This design was run with modified .lib files in place of the original ASAP7 PDK's. Gate delays, capacitances and power were changed (see the excerpt below), so these are not the results of the original ASAP7. The PDK's .lef, .gds and wire RC files are unchanged.

<file path="src/rtl/ddr4_cmd_pkg.sv">
// rtl/ddr4_cmd_pkg.sv - shared types and constants for the DDR4 command issuer
package ddr4_cmd_pkg;

   localparam int BG_W  = 2;
   localparam int BA_W  = 2;
   localparam int ROW_W = 17;
   localparam int COL_W = 10;

   // Command opcodes carried on A[16:14] (RAS_n, CAS_n, WE_n) when ACT_n is high
   localparam logic [2:0] OP_RD  = 3'b101;
   localparam logic [2:0] OP_WR  = 3'b100;
   localparam logic [2:0] OP_PRE = 3'b010;

   typedef enum logic [3:0] {
      ST_IDLE,
      ST_PRE,
      ST_WAIT_RP,
      ST_ACT,
      ST_WAIT_RCD,
      ST_CAS,
      ST_WAIT_LAT,
      ST_DATA,
      ST_DONE
   } state_t;

   typedef struct packed {
      logic             write;
      logic [BG_W-1:0]  bg;
      logic [BA_W-1:0]  ba;
      logic [ROW_W-1:0] row;
      logic [COL_W-1:0] col;
   } req_t;

   function automatic int max_of(input int a, input int b);
      return (a > b) ? a : b;
   endfunction

endpackage

</file>
<file path="src/rtl/open_row_table.sv">
// rtl/open_row_table.sv - per-bank open-row register file with combinational lookup
module open_row_table
   import ddr4_cmd_pkg::*;
#(
   parameter int BGWIDTH   = BG_W,
   parameter int BAWIDTH   = BA_W,
   parameter int ADDRWIDTH = ROW_W
) (
   input  logic                 clk,
   input  logic                 reset,
   input  logic [BGWIDTH-1:0]   lookup_bg,
   input  logic [BAWIDTH-1:0]   lookup_ba,
   input  logic [ADDRWIDTH-1:0] lookup_row,
   output logic                 hit,
   output logic                 valid,
   input  logic                 set_en,
   input  logic                 clear_en,
   input  logic [BGWIDTH-1:0]   upd_bg,
   input  logic [BAWIDTH-1:0]   upd_ba,
   input  logic [ADDRWIDTH-1:0] upd_row
);

   localparam int IDXW = BGWIDTH + BAWIDTH;
   localparam int NB   = 1 << IDXW;

   logic [NB-1:0]        vld;
   logic [ADDRWIDTH-1:0] rows [NB];
   logic [IDXW-1:0]      lidx;
   logic [IDXW-1:0]      uidx;

   assign lidx  = {lookup_bg, lookup_ba};
   assign uidx  = {upd_bg, upd_ba};
   assign valid = vld[lidx];
   assign hit   = vld[lidx] && (rows[lidx] == lookup_row);

   // Only the valid bits need reset; a row value is meaningless while its bit is clear
   always_ff @(posedge clk) begin
      if (reset) begin
         vld <= '0;
      end else begin
         if (set_en) begin
            vld[uidx]  <= 1'b1;
            rows[uidx] <= upd_row;
         end else if (clear_en) begin
            vld[uidx] <= 1'b0;
         end
      end
   end

endmodule

</file>
<file path="src/rtl/ddr4_cmd_issuer.sv">
// rtl/ddr4_cmd_issuer.sv - DDR4 controller end: open-page PRE/ACT/CAS sequencing and burst data
module ddr4_cmd_issuer
   import ddr4_cmd_pkg::*;
#(
   parameter int BGWIDTH   = BG_W,
   parameter int BAWIDTH   = BA_W,
   parameter int ADDRWIDTH = ROW_W,
   parameter int COLWIDTH  = COL_W,
   parameter int DQWIDTH   = 72,
   parameter int BL        = 8,
   parameter int TRP       = 3,
   parameter int TRCD      = 3,
   parameter int CL        = 5,
   parameter int CWL       = 4
) (
   input  logic                    clk,
   input  logic                    reset,
   input  logic                    req_valid,
   output logic                    req_ready,
   input  logic                    req_write,
   input  logic [BGWIDTH-1:0]      req_bg,
   input  logic [BAWIDTH-1:0]      req_ba,
   input  logic [ADDRWIDTH-1:0]    req_row,
   input  logic [COLWIDTH-1:0]     req_col,
   input  logic [DQWIDTH*BL-1:0]   req_wdata,
   output logic                    rsp_valid,
   output logic                    rsp_write,
   output logic [DQWIDTH*BL-1:0]   rsp_rdata,
   output logic                    act_n,
   output logic [ADDRWIDTH-1:0]    A,
   output logic [BGWIDTH-1:0]      bg,
   output logic [BAWIDTH-1:0]      ba,
   output logic                    cs_n,
   output logic                    cke,
   output logic [DQWIDTH-1:0]      dq_o,
   output logic                    dq_oe,
   input  logic [DQWIDTH-1:0]      dq_i
);

   localparam int CNTW = $clog2(max_of(max_of(max_of(TRP, TRCD), max_of(CL, CWL)), BL) + 1);

   state_t                state, state_nxt;
   logic [CNTW-1:0]       cnt, cnt_nxt;
   logic [CNTW-1:0]       beat, beat_nxt;
   req_t                  req, req_nxt;
   logic [DQWIDTH*BL-1:0] wdata_q, rd_buf, rd_nxt;
   logic [ADDRWIDTH-1:0]  a_nxt;
   logic                  accept, row_hit, row_valid, is_cmd, drive_beat;

   assign accept     = (state == ST_IDLE) && req_ready && req_valid;
   assign is_cmd     = (state_nxt == ST_PRE) || (state_nxt == ST_ACT) || (state_nxt == ST_CAS);
   assign drive_beat = (state_nxt == ST_DATA) && req_nxt.write;
   assign beat_nxt   = (state == ST_DATA) ? beat + CNTW'(1) : '0;

   open_row_table #(
      .BGWIDTH   (BGWIDTH),
      .BAWIDTH   (BAWIDTH),
      .ADDRWIDTH (ADDRWIDTH)
   ) u_ort (
      .clk        (clk),
      .reset      (reset),
      .lookup_bg  (req_bg),
      .lookup_ba  (req_ba),
      .lookup_row (req_row),
      .hit        (row_hit),
      .valid      (row_valid),
      .set_en     (state == ST_ACT),
      .clear_en   (state == ST_PRE),
      .upd_bg     (req.bg),
      .upd_ba     (req.ba),
      .upd_row    (req.row)
   );

   // Wait states leave when the counter is about to reach 0, so the next command
   // lands exactly N cycles after the one that loaded N-1.
   always_comb begin
      state_nxt = state;
      cnt_nxt   = cnt;
      req_nxt   = req;
      case (state)
         ST_IDLE: begin
            if (accept) begin
               req_nxt.write = req_write;
               req_nxt.bg    = req_bg;
               req_nxt.ba    = req_ba;
               req_nxt.row   = req_row;
               req_nxt.col   = req_col;
               if (row_hit)        state_nxt = ST_CAS;
               else if (row_valid) state_nxt = ST_PRE;
               else                state_nxt = ST_ACT;
            end
         end
         ST_PRE: begin
            if (TRP == 1) begin
               state_nxt = ST_ACT;
            end else begin
               state_nxt = ST_WAIT_RP;
               cnt_nxt   = CNTW'(TRP - 1);
            end
         end
         ST_WAIT_RP: begin
            cnt_nxt = cnt - CNTW'(1);
            if (cnt == CNTW'(1)) state_nxt = ST_ACT;
         end
         ST_ACT: begin
            if (TRCD == 1) begin
               state_nxt = ST_CAS;
            end else begin
               state_nxt = ST_WAIT_RCD;
               cnt_nxt   = CNTW'(TRCD - 1);
            end
         end
         ST_WAIT_RCD: begin
            cnt_nxt = cnt - CNTW'(1);
            if (cnt == CNTW'(1)) state_nxt = ST_CAS;
         end
         ST_CAS: begin
            if (req.write ? (CWL == 1) : (CL == 1)) begin
               state_nxt = ST_DATA;
            end else begin
               state_nxt = ST_WAIT_LAT;
               cnt_nxt   = req.write ? CNTW'(CWL - 1) : CNTW'(CL - 1);
            end
         end
         ST_WAIT_LAT: begin
            cnt_nxt = cnt - CNTW'(1);
            if (cnt == CNTW'(1)) state_nxt = ST_DATA;
         end
         ST_DATA: begin
            if (beat == CNTW'(BL - 1)) state_nxt = ST_DONE;
         end
         ST_DONE: begin
            state_nxt = ST_IDLE;
         end
         default: begin
            state_nxt = ST_IDLE;
         end
      endcase
   end

   always_comb begin
      a_nxt = '0;
      case (state_nxt)
         ST_ACT: a_nxt = req_nxt.row;
         ST_CAS: begin
            a_nxt[ADDRWIDTH-1 -: 3] = req_nxt.write ? OP_WR : OP_RD;
            a_nxt[COLWIDTH-1:0]     = req_nxt.col;
         end
         ST_PRE: a_nxt[ADDRWIDTH-1 -: 3] = OP_PRE;
         default: a_nxt = '0;
      endcase
   end

   always_comb begin
      rd_nxt = rd_buf;
      rd_nxt[beat*DQWIDTH +: DQWIDTH] = dq_i;
   end

   // Pin outputs are registered from the next state so the bus matches the state held in that cycle
   always_ff @(posedge clk) begin
      if (reset) begin
         state     <= ST_IDLE;
         cnt       <= '0;
         beat      <= '0;
         req       <= '0;
         wdata_q   <= '0;
         rd_buf    <= '0;
         req_ready <= 1'b0;
         rsp_valid <= 1'b0;
         rsp_write <= 1'b0;
         rsp_rdata <= '0;
         cs_n      <= 1'b1;
         act_n     <= 1'b1;
         A         <= '0;
         bg        <= '0;
         ba        <= '0;
         cke       <= 1'b0;
         dq_o      <= '0;
         dq_oe     <= 1'b0;
      end else begin
         state     <= state_nxt;
         cnt       <= cnt_nxt;
         req       <= req_nxt;
         beat      <= (state_nxt == ST_DATA) ? beat_nxt : '0;
         if (accept) wdata_q <= req_wdata;
         cke       <= 1'b1;
         req_ready <= (state_nxt == ST_IDLE);
         cs_n      <= !is_cmd;
         act_n     <= (state_nxt != ST_ACT);
         A         <= a_nxt;
         bg        <= is_cmd ? req_nxt.bg : '0;
         ba        <= is_cmd ? req_nxt.ba : '0;
         dq_oe     <= drive_beat;
         dq_o      <= drive_beat ? wdata_q[beat_nxt*DQWIDTH +: DQWIDTH] : '0;
         rsp_valid <= (state_nxt == ST_DONE);
         if (state_nxt == ST_DONE) rsp_write <= req.write;
         if ((state == ST_DATA) && !req.write) begin
            rd_buf <= rd_nxt;
            if (beat == CNTW'(BL - 1)) rsp_rdata <= rd_nxt;
         end
      end
   end

endmodule

</file>
<file path="config.mk">
export PLATFORM = asap7
export DESIGN_NAME = ddr4_cmd_issuer
export DESIGN_NICKNAME = d
export VERILOG_FILES = /design/src/rtl/ddr4_cmd_pkg.sv /design/src/rtl/open_row_table.sv /design/src/rtl/ddr4_cmd_issuer.sv
export SDC_FILE = /design/constraint.sdc
export NUM_CORES = 2
export LEC_CHECK = 0
export BUFFER_PORTS_ARGS = -buffer_cell BUFx2_ASAP7_75t_R
export CAP_MARGIN = 20
export CELL_PAD_IN_SITES_DETAIL_PLACEMENT = 0
export CELL_PAD_IN_SITES_GLOBAL_PLACEMENT = 2
export CORE_MARGIN = 1
export CORE_UTILIZATION = 42
export CORNER = WC
export DETAILED_ROUTE_END_ITERATION = 16
export HOLD_SLACK_MARGIN = 3.0
export PLACE_DENSITY_LB_ADDON = 0.15
export SETUP_SLACK_MARGIN = 10.0
export SLEW_MARGIN = 10
export SYNTH_ARGS = -nofsm -noshare
export SYNTH_HDL_FRONTEND = slang
export SYNTH_SLANG_ARGS = --single-unit
export WC_NLDM_LIB_FILES = /design/modified/asap7sc7p5t_AO_RVT_SS_nldm_211120.lib /design/modified/asap7sc7p5t_INVBUF_RVT_SS_nldm_220122.lib /design/modified/asap7sc7p5t_OA_RVT_SS_nldm_211120.lib /design/modified/asap7sc7p5t_SIMPLE_RVT_SS_nldm_211120.lib /design/modified/asap7sc7p5t_SEQ_RVT_SS_nldm_220123.lib
</file>
<file path="constraint.sdc">
# times in ps, capacitances in fF
create_clock -name clk -period 1420 [get_ports clk]
set_clock_uncertainty 10 [all_clocks]
set_input_delay 213 -clock clk [delete_from_list [all_inputs] [get_ports clk]]
set_output_delay 213 -clock clk [all_outputs]
set_load 3 [all_outputs]
</file>
<file path="asap7_excerpts/config.mk">
# Some lines of asap7/config.mk
# The design's config.mk overrides what is set with ?=.
export DONT_USE_CELLS          = *x1p*_ASAP7* *xp*_ASAP7*
export DONT_USE_CELLS          += SDF* ICG*
export IO_PLACER_H             ?= M4
export IO_PLACER_V             ?= M5
export PLACE_DENSITY ?= 0.60
export MIN_ROUTING_LAYER       ?= M2
export MIN_CLK_ROUTING_LAYER   ?= M4
export MAX_ROUTING_LAYER       ?= M7
</file>
<file path="asap7_excerpts/tech.lef">
# Some lines of asap7/lef/asap7_tech_1x_201209.lef
LAYER M2
  TYPE ROUTING ;
  DIRECTION HORIZONTAL ;
  WIDTH 0.018 ;
  PITCH 0.045 0.036 ;
END M2
LAYER M3
  TYPE ROUTING ;
  DIRECTION VERTICAL ;
  PITCH 0.036 ;
  WIDTH 0.018 ;
END M3
LAYER M4
  TYPE ROUTING ;
  DIRECTION HORIZONTAL ;
  PITCH 0.048 ;
  WIDTH 0.024 ;
END M4
LAYER M5
  TYPE ROUTING ;
  DIRECTION VERTICAL ;
  PITCH 0.048 ;
  WIDTH 0.024 ;
END M5
LAYER M6
  TYPE ROUTING ;
  DIRECTION HORIZONTAL ;
  PITCH 0.064 ;
  WIDTH 0.032 ;
END M6
LAYER M7
  TYPE ROUTING ;
  DIRECTION VERTICAL ;
  PITCH 0.064 ;
  WIDTH 0.032 ;
  TYPE ROUTING ;
  DIRECTION VERTICAL ;
END M7
# Some lines of asap7/lef/asap7sc7p5t_28_R_1x_220121a.lef
SITE asap7sc7p5t
  CLASS CORE ;
  SIZE 0.054 BY 0.270 ;
END asap7sc7p5t
</file>
<file path="asap7_excerpts/setRC.tcl">
# Some lines of asap7/setRC.tcl
# Resistance in kohm and capacitance in fF, per um of wire. Final timing uses extracted values instead.
set_layer_rc -layer M2 -resistance 4.62311E-02 -capacitance 1.84542E-01
set_layer_rc -layer M3 -resistance 3.63251E-02 -capacitance 1.53955E-01
set_layer_rc -layer M4 -resistance 2.03083E-02 -capacitance 1.89434E-01
set_layer_rc -layer M5 -resistance 1.93005E-02 -capacitance 1.71593E-01
set_layer_rc -layer M6 -resistance 1.18619E-02 -capacitance 1.76146E-01
set_layer_rc -layer M7 -resistance 1.25311E-02 -capacitance 1.47030E-01
set_wire_rc -signal -resistance 3.23151E-02 -capacitance 1.73323E-01
set_wire_rc -clock -resistance 5.13971E-02 -capacitance 1.44549E-01
</file>
<file path="asap7_excerpts/modified/cells.lib">
/* modified .lib (not the original values) */
/* An excerpt, not the whole library; the values are the modified ones that the flow read. It holds,
   for a selection of cell families, the type with the most total area after synthesis. It also
   covers part of the worst setup path after synthesis. Delay tables are given for some arcs of that
   path, cut to the rows and columns near its slews and loads. Of an arc's conditions, only those
   that set its delay on the path are kept. Further tables are examples, with their first few index
   points only. All files have the units and conditions of the first. Other cells, attributes and
   tables are omitted. */
/* /design/modified/asap7sc7p5t_AO_RVT_SS_nldm_211120.lib (modified) */
library (asap7sc7p5t_AO_RVT_SS_nldm_211120) {
  delay_model : table_lookup;
  capacitive_load_unit (1,ff);
  leakage_power_unit : "1pW";
  time_unit : "1ps";
  voltage_unit : "1V";
  nom_voltage : 0.63;
  lu_table_template (delay_template_7x7_x1) {
    variable_1 : input_net_transition;
    variable_2 : total_output_net_capacitance;
  }
  cell (AO31x2_ASAP7_75t_R) {
    area : 0.23328;
    pin (Y) {
      direction : output;
      function : "(A1 * A2 * A3) + (B)";
      max_capacitance : 92.16;
      timing () {
        related_pin : "A2";
        timing_sense : positive_unate;
        timing_type : combinational;
        cell_rise (delay_template_7x7_x1) {
          index_1 ("10, 20, 40");
          index_2 ("2.88, 5.76");
          values ( \
            "33.3223, 42.3263", \
            "35.5413, 44.525", \
            "39.7883, 48.8047" \
          );
        }
      }
    }
    pin (A1) {
      direction : input;
      capacitance : 0.901868;
    }
    pin (A2) {
      direction : input;
      capacitance : 0.837946;
    }
    pin (A3) {
      direction : input;
      capacitance : 0.829736;
    }
    pin (B) {
      direction : input;
      capacitance : 0.756114;
    }
  }
  cell (AOI211x1_ASAP7_75t_R) {
    area : 0.17496;
    leakage_power () {
      value : 1606.3;
    }
    pin (Y) {
      direction : output;
      function : "(!A1 * !B * !C) + (!A2 * !B * !C)";
      max_capacitance : 46.08;
    }
    pin (A1) {
      direction : input;
      capacitance : 0.669443;
    }
    pin (A2) {
      direction : input;
      capacitance : 0.741719;
    }
    pin (B) {
      direction : input;
      capacitance : 0.721702;
    }
    pin (C) {
      direction : input;
      capacitance : 0.79588;
    }
  }
  cell (AOI21x1_ASAP7_75t_R) {
    area : 0.11664;
    pin (Y) {
      direction : output;
      function : "(!A1 * !B) + (!A2 * !B)";
      max_capacitance : 23.04;
      timing () {
        related_pin : "B";
        timing_sense : negative_unate;
        timing_type : combinational;
        when : "(A1 * !A2)";
        cell_fall (delay_template_7x7_x1) {
          index_1 ("10, 20, 40");
          index_2 ("0.72, 1.44, 2.88");
          values ( \
            "9.60791, 12.0374, 16.8384", \
            "12.657, 15.4186, 20.1277", \
            "17.0574, 20.7592, 26.8455" \
          );
        }
      }
    }
    pin (A1) {
      direction : input;
      capacitance : 0.905916;
    }
    pin (A2) {
      direction : input;
      capacitance : 0.77911;
    }
    pin (B) {
      direction : input;
      capacitance : 0.938388;
    }
  }
}
/* /design/modified/asap7sc7p5t_INVBUF_RVT_SS_nldm_220122.lib (modified) */
library (asap7sc7p5t_INVBUF_RVT_SS_nldm_211120) {
  lu_table_template (delay_template_7x7_x1) {
    variable_1 : input_net_transition;
    variable_2 : total_output_net_capacitance;
  }
  power_lut_template (power_template_7x7_x1) {
    variable_1 : input_transition_time;
    variable_2 : total_output_net_capacitance;
  }
  cell (BUFx12f_ASAP7_75t_R) {
    area : 0.26244;
    pin (Y) {
      direction : output;
      function : "A";
      max_capacitance : 368.64;
      timing () {
        related_pin : "A";
        timing_sense : positive_unate;
        timing_type : combinational;
        cell_fall (delay_template_7x7_x1) {
          index_1 ("10, 20");
          index_2 ("5.76, 11.52, 23.04");
          values ( \
            "17.0841, 19.4092, 23.3403", \
            "19.4697, 21.8019, 25.6903" \
          );
        }
      }
    }
    pin (A) {
      direction : input;
      capacitance : 1.58833;
    }
  }
  cell (BUFx2_ASAP7_75t_R) {
    area : 0.0729;
    leakage_power () {
      value : 1489.86;
    }
    pin (Y) {
      direction : output;
      function : "A";
      max_capacitance : 92.16;
      internal_power () {
        related_pin : "A";
        rise_power (power_template_7x7_x1) {
          index_1 ("5, 10, 20");
          index_2 ("1.44, 2.88");
          values ( \
            "0.153366, 0.160352", \
            "0.151246, 0.157997", \
            "0.146581, 0.152302" \
          );
        }
      }
    }
    pin (A) {
      direction : input;
      capacitance : 0.369745;
    }
  }
  cell (INVx1_ASAP7_75t_R) {
    area : 0.04374;
    leakage_power () {
      value : 445.51;
    }
    pin (Y) {
      direction : output;
      function : "!A";
      max_capacitance : 46.08;
      timing () {
        related_pin : "A";
        timing_sense : negative_unate;
        timing_type : combinational;
        cell_rise (delay_template_7x7_x1) {
          index_1 ("5, 10, 20");
          index_2 ("0.72, 1.44");
          values ( \
            "10.3335, 15.2082", \
            "12.1737, 17.0821", \
            "15.8184, 20.83" \
          );
        }
      }
    }
    pin (A) {
      direction : input;
      capacitance : 0.503526;
    }
  }
}
/* /design/modified/asap7sc7p5t_OA_RVT_SS_nldm_211120.lib (modified) */
library (asap7sc7p5t_OA_RVT_SS_nldm_211120) {
  lu_table_template (delay_template_7x7_x1) {
    variable_1 : input_net_transition;
    variable_2 : total_output_net_capacitance;
  }
  power_lut_template (power_template_7x7_x1) {
    variable_1 : input_transition_time;
    variable_2 : total_output_net_capacitance;
  }
  cell (OA211x2_ASAP7_75t_R) {
    area : 0.11664;
    leakage_power () {
      value : 2424.3;
    }
    pin (Y) {
      direction : output;
      function : "(A1 * B * C) + (A2 * B * C)";
      max_capacitance : 92.16;
      timing () {
        related_pin : "A2";
        timing_sense : positive_unate;
        timing_type : combinational;
        cell_fall (delay_template_7x7_x1) {
          index_1 ("20, 40");
          index_2 ("1.44, 2.88");
          values ( \
            "50.3547, 56.2118", \
            "55.9197, 61.7764" \
          );
        }
      }
      timing () {
        related_pin : "B";
        timing_sense : positive_unate;
        timing_type : combinational;
        when : "(A1 * A2 * C)";
        cell_fall (delay_template_7x7_x1) {
          index_1 ("10, 20");
          index_2 ("1.44, 2.88");
          values ( \
            "52.1941, 58.1704", \
            "55.2686, 61.2424" \
          );
        }
      }
      internal_power () {
        related_pin : "C";
        when : "(!A1 * A2 * B)";
        rise_power (power_template_7x7_x1) {
          index_1 ("5, 10, 20");
          index_2 ("1.44, 2.88");
          values ( \
            "0.131226, 0.134665", \
            "0.130609, 0.134058", \
            "0.129522, 0.133245" \
          );
        }
      }
    }
    pin (A1) {
      direction : input;
      capacitance : 0.434417;
    }
    pin (A2) {
      direction : input;
      capacitance : 0.462147;
    }
    pin (B) {
      direction : input;
      capacitance : 0.350344;
    }
    pin (C) {
      direction : input;
      capacitance : 0.36015;
    }
  }
}
/* /design/modified/asap7sc7p5t_SIMPLE_RVT_SS_nldm_211120.lib (modified) */
library (asap7sc7p5t_SIMPLE_RVT_SS_nldm_211120) {
  lu_table_template (delay_template_7x7_x1) {
    variable_1 : input_net_transition;
    variable_2 : total_output_net_capacitance;
  }
  cell (AND2x2_ASAP7_75t_R) {
    area : 0.08748;
    leakage_power () {
      value : 2010.03;
    }
    pin (Y) {
      direction : output;
      function : "(A * B)";
      max_capacitance : 92.16;
    }
    pin (A) {
      direction : input;
      capacitance : 0.349047;
    }
    pin (B) {
      direction : input;
      capacitance : 0.382503;
    }
  }
  cell (AND5x1_ASAP7_75t_R) {
    area : 0.11664;
    pin (Y) {
      direction : output;
      function : "(A * B * C * D * E)";
      max_capacitance : 368.64;
      timing () {
        related_pin : "A";
        timing_sense : positive_unate;
        timing_type : combinational;
        cell_rise (delay_template_7x7_x1) {
          index_1 ("5, 10, 20");
          index_2 ("5.76, 11.52, 23.04");
          values ( \
            "60.6725, 87.8746, 141.111", \
            "61.396, 88.6104, 141.816", \
            "62.9733, 90.1922, 143.413" \
          );
        }
      }
    }
    pin (A) {
      direction : input;
      capacitance : 0.375199;
    }
    pin (B) {
      direction : input;
      capacitance : 0.337807;
    }
    pin (C) {
      direction : input;
      capacitance : 0.336774;
    }
    pin (D) {
      direction : input;
      capacitance : 0.33655;
    }
    pin (E) {
      direction : input;
      capacitance : 0.366205;
    }
  }
  cell (NAND2x1_ASAP7_75t_R) {
    area : 0.08748;
    leakage_power () {
      value : 1101.49;
    }
    pin (Y) {
      direction : output;
      function : "(!A) + (!B)";
      max_capacitance : 46.08;
      timing () {
        related_pin : "A";
        timing_sense : negative_unate;
        timing_type : combinational;
        cell_rise (delay_template_7x7_x1) {
          index_1 ("5, 10");
          index_2 ("0.72, 1.44, 2.88");
          values ( \
            "9.20868, 12.1286, 17.8455", \
            "10.2202, 13.1652, 18.9058" \
          );
        }
      }
    }
    pin (A) {
      direction : input;
      capacitance : 0.739919;
    }
    pin (B) {
      direction : input;
      capacitance : 0.739555;
    }
  }
  cell (NOR2x1_ASAP7_75t_R) {
    area : 0.08748;
    leakage_power () {
      value : 1406.63;
    }
    pin (Y) {
      direction : output;
      function : "(!A * !B)";
      max_capacitance : 46.08;
      timing () {
        related_pin : "A";
        timing_sense : negative_unate;
        timing_type : combinational;
        cell_rise (delay_template_7x7_x1) {
          index_1 ("5, 10");
          index_2 ("0.72, 1.44, 2.88");
          values ( \
            "9.90074, 13.2023, 19.7334", \
            "11.0595, 14.3856, 20.9435" \
          );
        }
      }
    }
    pin (A) {
      direction : input;
      capacitance : 0.723958;
    }
    pin (B) {
      direction : input;
      capacitance : 0.735854;
    }
  }
  cell (OR3x1_ASAP7_75t_R) {
    area : 0.08748;
    leakage_power () {
      value : 733.061;
    }
    pin (Y) {
      direction : output;
      function : "(A) + (B) + (C)";
      max_capacitance : 46.08;
      timing () {
        related_pin : "A";
        timing_sense : positive_unate;
        timing_type : combinational;
        cell_rise (delay_template_7x7_x1) {
          index_1 ("5, 10, 20");
          index_2 ("0.72, 1.44");
          values ( \
            "15.0156, 18.8196", \
            "16.3769, 20.1996", \
            "19.0916, 22.894" \
          );
        }
      }
    }
    pin (A) {
      direction : input;
      capacitance : 0.46131;
    }
    pin (B) {
      direction : input;
      capacitance : 0.429159;
    }
    pin (C) {
      direction : input;
      capacitance : 0.429596;
    }
  }
  cell (XNOR2x2_ASAP7_75t_R) {
    area : 0.16038;
    leakage_power () {
      value : 2951.96;
    }
    pin (Y) {
      direction : output;
      function : "(A * B) + (!A * !B)";
      max_capacitance : 92.16;
      timing () {
        related_pin : "B";
        timing_sense : negative_unate;
        timing_type : combinational;
        when : "!A";
        cell_rise (delay_template_7x7_x1) {
          index_1 ("5, 10");
          index_2 ("1.44, 2.88");
          values ( \
            "30.2361, 33.9521", \
            "31.1111, 34.8298" \
          );
        }
      }
    }
    pin (A) {
      direction : input;
      capacitance : 0.712731;
    }
    pin (B) {
      direction : input;
      capacitance : 0.678445;
    }
  }
}
/* /design/modified/asap7sc7p5t_SEQ_RVT_SS_nldm_220123.lib (modified) */
library (asap7sc7p5t_SEQ_RVT_SS_nldm_220123) {
  lu_table_template (delay_template_7x7) {
    variable_1 : input_net_transition;
    variable_2 : total_output_net_capacitance;
  }
  power_lut_template (passive_power_template_7x1) {
    variable_1 : input_transition_time;
  }
  cell (DFFHQNx1_ASAP7_75t_R) {
    area : 0.2916;
    leakage_power () {
      value : 3431.58;
    }
    pin (QN) {
      direction : output;
      function : "IQN";
      max_capacitance : 46.08;
      timing () {
        related_pin : "CLK";
        timing_sense : non_unate;
        timing_type : rising_edge;
        cell_rise (delay_template_7x7) {
          index_1 ("5, 10, 20");
          index_2 ("0.72, 1.44, 2.88");
          values ( \
            "44.7808, 49.7476, 57.8804", \
            "45.9553, 50.9187, 59.0554", \
            "48.3475, 53.3077, 61.4413" \
          );
        }
      }
    }
    pin (CLK) {
      direction : input;
      capacitance : 0.334978;
      internal_power () {
        when : "(!D * !QN)";
        fall_power (passive_power_template_7x1) {
          index_1 ("5, 10, 20");
          values ( \
            "0.518997, 0.516579, 0.511867" \
          );
        }
      }
    }
    pin (D) {
      direction : input;
      capacitance : 0.393545;
    }
    ff (IQN,IQNN) {
      clocked_on : "CLK";
      next_state : "!D";
    }
  }
}
</file>
The following results are with the modified .lib, not the original.
After elaboration in Yosys (flattened, before gate mapping) --
Memories as Yosys holds them, arrays and structs flattened. Index checks and enable logic that the tools add are counted.
Cells by class: $add $sub $neg 3, multipliers 2, $lt $le $gt $ge 3, equal/unequal tests 16, shifts and indexed selects 3, muxes and demuxes 27, bitwise logic cells 7, reductions and logical operators 21
Operators by type and width (number):
- $bwmux W576 | 1
- $shift A72 B34 Y576 const A | 1
- $shiftx A576 B12 Y72 | 1
- $shiftx A72 B34 Y576 | 1
- $mux W32 | 2
- $neg A11 Y34 | 1
- $mux W16 | 2
- $pmux W4 S8 | 1
- $eq A4 B3 Y1 const B | 7
- $mux W4 | 6
- $pmux W10 S2 | 1
- $eq A17 B17 Y1 | 1
- $and A16 B16 Y16 | 1
- $mul A4 B4 Y8 const B | 2
- $not A16 Y16 | 1
- $or A16 B16 Y16 | 1
- $eq A4 B1 Y1 const B | 3
- $eq A4 B2 Y1 const B | 3
- $pmux W4 S3 | 1
- $lt A4 B5 Y1 const B | 2
- $reduce_or A2 Y1 | 5
- $pmux W3 S3 | 1
- $logic_not A4 Y1 | 2
- $mux W1 | 7
- other kinds (17) | 28
Storage, ports and cells: register bits after elaboration 1888, RAM bits 272, input bits 683, output and inout port bits 676, word-level logic and storage cells 107, memories kept 1
Memory list:
- u_ort.rows | words 16, width 17, read ports 1, clocked after Yosys merged registers in 0, wr ports 1, RTL line open_row_table.sv:27 | logic [ADDRWIDTH-1:0] rows [NB];

Depth between registers and ports, before layout --
depth in word-level cells 11, mapped depth 15

Modules after synthesis --
A second synthesis with hierarchy kept.
Unflattened totals: cells, all modules 10982, area, all modules 1427.892 um^2
By module, submodules not included:
- ddr4_cmd_issuer | instances 1, cells each 9361, area an instance 1223.233 um^2
- open_row_table | instances 1, cells each 1621, area an instance 204.659 um^2

Least setup slack after synthesis --
No wires, ideal clock.
kind input to register, start point input port req_ba[0], end point register A[15], setup time 4.6 ps, arrival 627.6 ps, setup slack 777.8 ps, stages on the path 13, cell sequence BUFx6f BUFx12f BUFx2 OA211x2 OA33x2 AND2x2 XNOR2x2 AND5x1 AND5x1 AO31x2 AOI21x1 OA211x2 BUFx6f
On the way: longest elaborated chain between the ends 8, elaborated cells between the ends (all ways) 13
RTL lines:
- start: declaration | RTL line ddr4_cmd_issuer.sv:22 | input logic [BAWIDTH-1:0] req_ba,
- $mem_v2 Z16 W17 or $bmux W1 S4 (tied branches)
- $eq A17 B17 Y1 or $mux W1 (tied branches) | RTL line open_row_table.sv:34, open_row_table.sv:33
- $logic_and A1 B1 Y1 or $mux W2 (tied branches) | RTL line open_row_table.sv:34, ddr4_cmd_issuer.sv:89
- $mux W3 * | RTL line ddr4_cmd_issuer.sv:88 | if (row_hit) state_nxt = ST_CAS;
- $mux W4 * | RTL line ddr4_cmd_issuer.sv:82 | if (accept) begin
- $pmux W4 S8 * | RTL line ddr4_cmd_issuer.sv:80 | case (state)
- $eq A4 B1 Y1 (tied with other cells) | RTL line ddr4_cmd_issuer.sv:143 | case (state_nxt)
- $pmux W3 S3 * | RTL line ddr4_cmd_issuer.sv:143
- end signal: assignment | RTL line ddr4_cmd_issuer.sv:190 | A <= a_nxt;
- end: declaration | RTL line ddr4_cmd_issuer.sv:30 | output logic [ADDRWIDTH-1:0] A,
Mark *: on every way between the ends. The rest lies on a longest branch, timed or not. The select of a mux whose other input is x is not followed. A chain may end at the register's enable or synchronous reset.

Worst setup path in the final report --
start point register beat[0], end point register rsp_rdata[369]
On the way: longest elaborated chain between the ends 4, elaborated cells between the ends (all ways) 7
RTL lines:
- start: declaration | RTL line ddr4_cmd_issuer.sv:44 | logic [CNTW-1:0] beat, beat_nxt;
- start signal: assignment | RTL line ddr4_cmd_issuer.sv:184 | beat <= (state_nxt == ST_DATA) ? beat_nxt : '0;
- $mul A4 B4 Y8 | RTL line ddr4_cmd_issuer.sv:156 | rd_nxt[beat*DQWIDTH +: DQWIDTH] = dq_i;
- $neg A11 Y34 | RTL line ddr4_cmd_issuer.sv:156
- $shiftx A72 B34 Y576 or $shift A72 B34 Y576 (tied branches) | RTL line ddr4_cmd_issuer.sv:156
- $bwmux W576 | RTL line ddr4_cmd_issuer.sv:156
- end signal: assignment | RTL line ddr4_cmd_issuer.sv:199 | if (beat == CNTW'(BL - 1)) rsp_rdata <= rd_nxt;
- end: declaration | RTL line ddr4_cmd_issuer.sv:28 | output logic [DQWIDTH*BL-1:0] rsp_rdata,
Several ways; a longest one is shown, not always the timed one.

Use of the excerpt's cells after synthesis --
Cells by type:
- DFFHQNx1 | number 2087, area 608.569 um^2
- OA211x2 | number 1246, area 145.333 um^2
- BUFx2 | number 1848, area 134.719 um^2
- NAND2x1 | number 1082, area 94.653 um^2
- AOI211x1 | number 331, area 57.912 um^2
- INVx1 | number 1149, area 50.257 um^2
- AOI21x1 | number 391, area 45.606 um^2
- AND2x2 | number 459, area 40.153 um^2
- OR3x1 | number 218, area 19.071 um^2
- NOR2x1 | number 203, area 17.758 um^2
- XNOR2x2 | number 9, area 1.443 um^2
- AND5x1 | number 4, area 0.467 um^2
- BUFx12f | number 1, area 0.262 um^2
- AO31x2 | number 1, area 0.233 um^2
- types not in the excerpt (29) | number 2272, area 243.763 um^2
- all cells | number 11301, area 1460.202 um^2

Worst setup path after synthesis, arc by arc --
No wires, ideal clock.
Start of the path: kind input to register, input arrival 213.0 ps
Arcs:
- BUFx6f | timing arc A->Y, edge in and out fall->fall, input transition 0.0 ps, fanout 10, output load 6.51 fF, arc delay 17.2 ps, output arrival 230.2 ps
- BUFx12f | timing arc A->Y, edge in and out fall->fall, input transition 12.2 ps, fanout 10, output load 5.37 fF, arc delay 17.5 ps, output arrival 247.7 ps
- BUFx2 | timing arc A->Y, edge in and out fall->fall, input transition 8.3 ps, fanout 10, output load 4.79 fF, arc delay 25.9 ps, output arrival 273.6 ps
- OA211x2 | timing arc A2->Y, edge in and out fall->fall, input transition 20.7 ps, fanout 1, output load 0.43 fF, arc delay 46.4 ps, output arrival 320.0 ps
- OA33x2 | timing arc A2->Y, edge in and out fall->fall, input transition 18.6 ps, fanout 1, output load 0.34 fF, arc delay 56.8 ps, output arrival 376.8 ps
- AND2x2 | timing arc A->Y, edge in and out fall->fall, input transition 20.1 ps, fanout 1, output load 0.61 fF, arc delay 23.2 ps, output arrival 400.0 ps
- XNOR2x2 | timing arc B->Y, edge in and out fall->rise, input transition 8.3 ps, fanout 1, output load 0.37 fF, arc delay 28.1 ps, output arrival 428.1 ps
- AND5x1 | timing arc A->Y, edge in and out rise->rise, input transition 8.9 ps, fanout 1, output load 0.34 fF, arc delay 35.6 ps, output arrival 463.7 ps
- AND5x1 | timing arc D->Y, edge in and out rise->rise, input transition 14.6 ps, fanout 1, output load 0.84 fF, arc delay 43.9 ps, output arrival 507.5 ps
- AO31x2 | timing arc A2->Y, edge in and out rise->rise, input transition 19.5 ps, fanout 5, output load 3.18 fF, arc delay 36.4 ps, output arrival 543.9 ps
- AOI21x1 | timing arc B->Y, edge in and out rise->fall, input transition 28.4 ps, fanout 2, output load 0.75 fF, arc delay 14.6 ps, output arrival 558.5 ps
- OA211x2 | timing arc B->Y, edge in and out fall->fall, input transition 16.5 ps, fanout 1, output load 0.82 fF, arc delay 51.6 ps, output arrival 610.1 ps
- BUFx6f | timing arc A->Y, edge in and out fall->fall, input transition 20.5 ps, fanout 1, output load 0.39 fF, arc delay 17.4 ps, output arrival 627.6 ps
At the end point: arrival 627.6 ps, data required time 1405.4 ps, setup slack 777.8 ps

The following results are with the modified .lib, not the original.
==> impl_summary.log <==
[metrics] width of the die: 61.0 µm
[metrics] Max Fanout on Critical Path: 116
[metrics] Inserted Diodes: 0
[metrics] Synth Warn #: 1
[metrics] GPL Wtd Cong: 0.612
[metrics] worst relative slew slack: -0.255
[metrics] hold path startpoint: rd_buf[116]$_SDFFE_PP0P_
[metrics] per-cell routed wire length: 4.19 µm
[metrics] main combinational cell family by area after synthesis: compound AO/OA/AOI/OAI gates
[metrics] top flip-flop cell by instance count after synthesis: DFFHQNx1_ASAP7_75t_R
[metrics] number of slew-limit violations in the final report: 82
[metrics] PD cells: 2380 nW/µm²
[metrics] number of sinks on the clock net: 2,087
[metrics] type of element capturing the critical path: register
[metrics] R2R setup slack: 519 ps
[metrics] share of post-route cells with drive strength above 1: 0.380
[metrics] endpoints failing hold: 0
[metrics] Avg Cell Area, Syn: 0.129 µm²
[metrics] number of buffers inserted by port buffering: 1,358
[metrics] Setup violations, final: 0
[metrics] critical path start-end classification: register to register
[metrics] placeable core region: 3470 µm²
[metrics] first-pass iteration count of the detailed router: 5
[metrics] worst min-delay path class: register to register
[metrics] overall global routing resource usage: 0.151
[metrics] Starting Density: 0.421
[metrics] worst setup margin: 519 ps
[metrics] register area share after synthesis: 0.417
[metrics] post-synthesis share of cell area spent on and, or, nand and nor gates: 0.144
[metrics] share of async-settable or async-resettable flops after synthesis: 0
[metrics] overall die height: 61.0 µm
[metrics] number of instances in the synthesized netlist: 11,300
[metrics] Area after DPL: 1460 µm²
[metrics] Top-Level Pins: 1,359
[metrics] maximum frequency from static timing analysis: 1110 MHz
[metrics] hold depth: 1
[metrics] number of buffers inserted by hold repair at cts: 0
[metrics] fraction of the mapped netlist area in adder cells: 0
[metrics] area share of xor/xnor cells in the synthesized design: 0.00154
[metrics] origin of the critical flop-to-flop path: beat[0]$_SDFF_PP0_
[metrics] Gates resized, CTS repair: 0
[metrics] critical path startpoint category: register
[metrics] initial detailed-routing violation count: 2,968
[metrics] total congestion overflow: 0
[metrics] clock latency at the later pin of the worst-skew pair: 100 ps
[metrics] most frequent standard cell in the layout excluding fill and tap cells: DFFHQNx1_ASAP7_75t_R
[metrics] count of max-cap constraint violations: 0
[metrics] number of placement rows: 218
[metrics] Max IR drop VDD: 1.33 mV
[metrics] Unique masters post-synth: 43
[metrics] clock tree from TritonCTS: built
[metrics] Final HPWL DP: 34,300 µm
[metrics] number of nets in the layout: 11,700
[metrics] die outline area: 3720 µm²
[metrics] clk slew on worst S/H paths: 13 ps
[metrics] nets in the synthesized netlist: 12,000
[metrics] WHS: 37.4 ps
[metrics] cell chosen for the clock root: BUFx16f_ASAP7_75t_R
[metrics] endpoint of the worst hold path: rsp_rdata[116]$_SDFFE_PP0P_
[metrics] setup repair after global routing missed its margin: no
[metrics] first-pass GRT wire length: 66,300 µm
[metrics] data required time at the worst endpoint: 1499 ps
[metrics] synthesized flop and latch total: 2,087
[metrics] result of the run: finished with violations
[metrics] P&R area growth vs syn: 5.47%
[metrics] H-tree lvl count: 4
[metrics] sum of negative setup slack: 0 ps
[metrics] post-route fraction of the period consumed by the critical path: 0.634
[metrics] leakage dissipation: 21,100 nW
[metrics] per-cell via count in the routed design: 8.98
[metrics] number of nets with antenna violations after detailed routing: 0
[metrics] final cell area excluding filler cells: 1540 µm²
[metrics] total number of vias: 106,000
[metrics] Cell Area, Synth: 1460 µm²
[metrics] number of global-route vias before repair: 89,000
[metrics] maximum number of pins on one net before global-route repair: 179
[metrics] final period demand of the worst path: 901 ps
[metrics] Place WS: 569 ps
[metrics] endpoint arrival time on the critical path: 979 ps
[metrics] worst slew pin tran: 401 ps
[metrics] number of buffers created by CTS: 151
[metrics] leading cell types in the layout, fill and taps excluded: 2,085 x DFFHQNx1_ASAP7_75t_R, 1,374 x BUFx2_ASAP7_75t_R, 1,246 x OA211x2_ASAP7_75t_R
[metrics] post-synthesis compound-gate area fraction: 0.309
[metrics] end of the worst register-to-register path: rsp_rdata[369]$_SDFFE_PP0P_
[metrics] CTS max path bufs: 4
[metrics] number of remaining DRC errors: 0
[metrics] wire length reported by the detailed router: 49,500 µm
[metrics] Final Core Density: 0.444
[metrics] post-CTS setup repair buffer count: 0
[metrics] R2R depth: 9
[metrics] violations in the final reports: slew limit
[synthesized netlist by cell type, drive strengths merged (45+ instances only)]
cell / n / area (µm²)
NOR2: 203 / 17.8
OR3: 218 / 19.1
AO22: 59 / 7.74
AO21: 633 / 55.4
AND2: 460 / 40.3
AO221: 311 / 45.3
OA21: 559 / 57.1
OAI21: 98 / 11.4
AOI211: 331 / 57.9
OA211: 1246 / 145
AOI221: 45 / 9.19
BUF: 1874 / 137
AND3: 182 / 15.9
OR2: 176 / 15.4
AOI21: 391 / 45.6
INV: 1152 / 50.4
NAND2: 1082 / 94.7
DFFHQN: 2087 / 609
[worst max-delay path, stage by stage, from the launching register on]
cell,delay [ps]
DFFHQNx3_ASAP7_75t_R,113
BUFx6f_ASAP7_75t_R,60
NOR2x1_ASAP7_75t_R,81
AND3x1_ASAP7_75t_R,86
BUFx6f_ASAP7_75t_R,55
AND2x2_ASAP7_75t_R,87
BUFx6f_ASAP7_75t_R,46
BUFx6f_ASAP7_75t_R,62
OAI21x1_ASAP7_75t_R,37
OA211x2_ASAP7_75t_R,59
[flip-flops by register name (all words and copies together) (netlist names), 16 cells and up]
name,flops
req,32
u_ort.rows,272
wdata_q,576
dq_o,72
u_ort.vld,16
rsp_rdata,576
rd_buf,504
A,17
[kinds of logic after synthesis]
| kind of cell | Yosys count |
|---|---|
| flops | 2087 |
| compound gates | 3789 |
| xor+xnor | 14 |
| simple gates | 2385 |
| buf+inv | 3026 |
[metal layers]
layer	track usage	wire length [µm]	vias up
M6	0	12	0
M2	0.347	18800	60300
M4	0.0646	5900	1227
M1	-	-	37300
M3	0.291	22500	7294
M7	0	0	-
M5	0.0425	2330	14
[power by group]
part	internal (W)	total, W	switching (W)
sequential	0.00176	0.00182	0.0000536
combinational	0.000182	0.000349	0.000153
clock	0.00106	0.00150	0.000439
[per-stage QoR]
| stage | std cells | total power (W) |
|---|---|---|
| final | 11800 | 0.00366 |
| after global routing | 11800 | 0.00373 |
| after CTS | 11800 | 0.00366 |
| after detailed placement | 11500 | 0.00219 |
| after global placement | 11500 | 0.00219 |
| after floorplan | 11300 | 0.00220 |
[layout make-up]
class | instances | area (µm²)
flip-flops and latches | 2087 | 609
clock inverters | 49 | 5.22
multi-input cells | 6188 | 664
well taps | 656 | 19.1
fillers | 17300 | 1930
repair buffers | 1475 | 118
clock buffers | 216 | 74.7
inverters | 1152 | 50.5
[how the worst max path moves through the flow]
stage	startpoint	to	slack, ps	cells after the start
3_3_place_gp	req_ba[0]	A[15]$_SDFF_PP0_	576	12
5_1_grt	beat[0]$_SDFF_PP0_	rsp_rdata[363]$_SDFFE_PP0P_	513	9
6_report	beat[0]$_SDFF_PP0_	rsp_rdata[369]$_SDFFE_PP0P_	519	9
3_5_place_dp	req_ba[0]	A[15]$_SDFF_PP0_	569	12
2_1_floorplan	req_ba[0]	A[15]$_SDFF_PP0_	778	13
4_1_cts	beat[0]$_SDFF_PP0_	rsp_rdata[362]$_SDFFE_PP0P_	595	9
(Power assumes the default switching activity.)
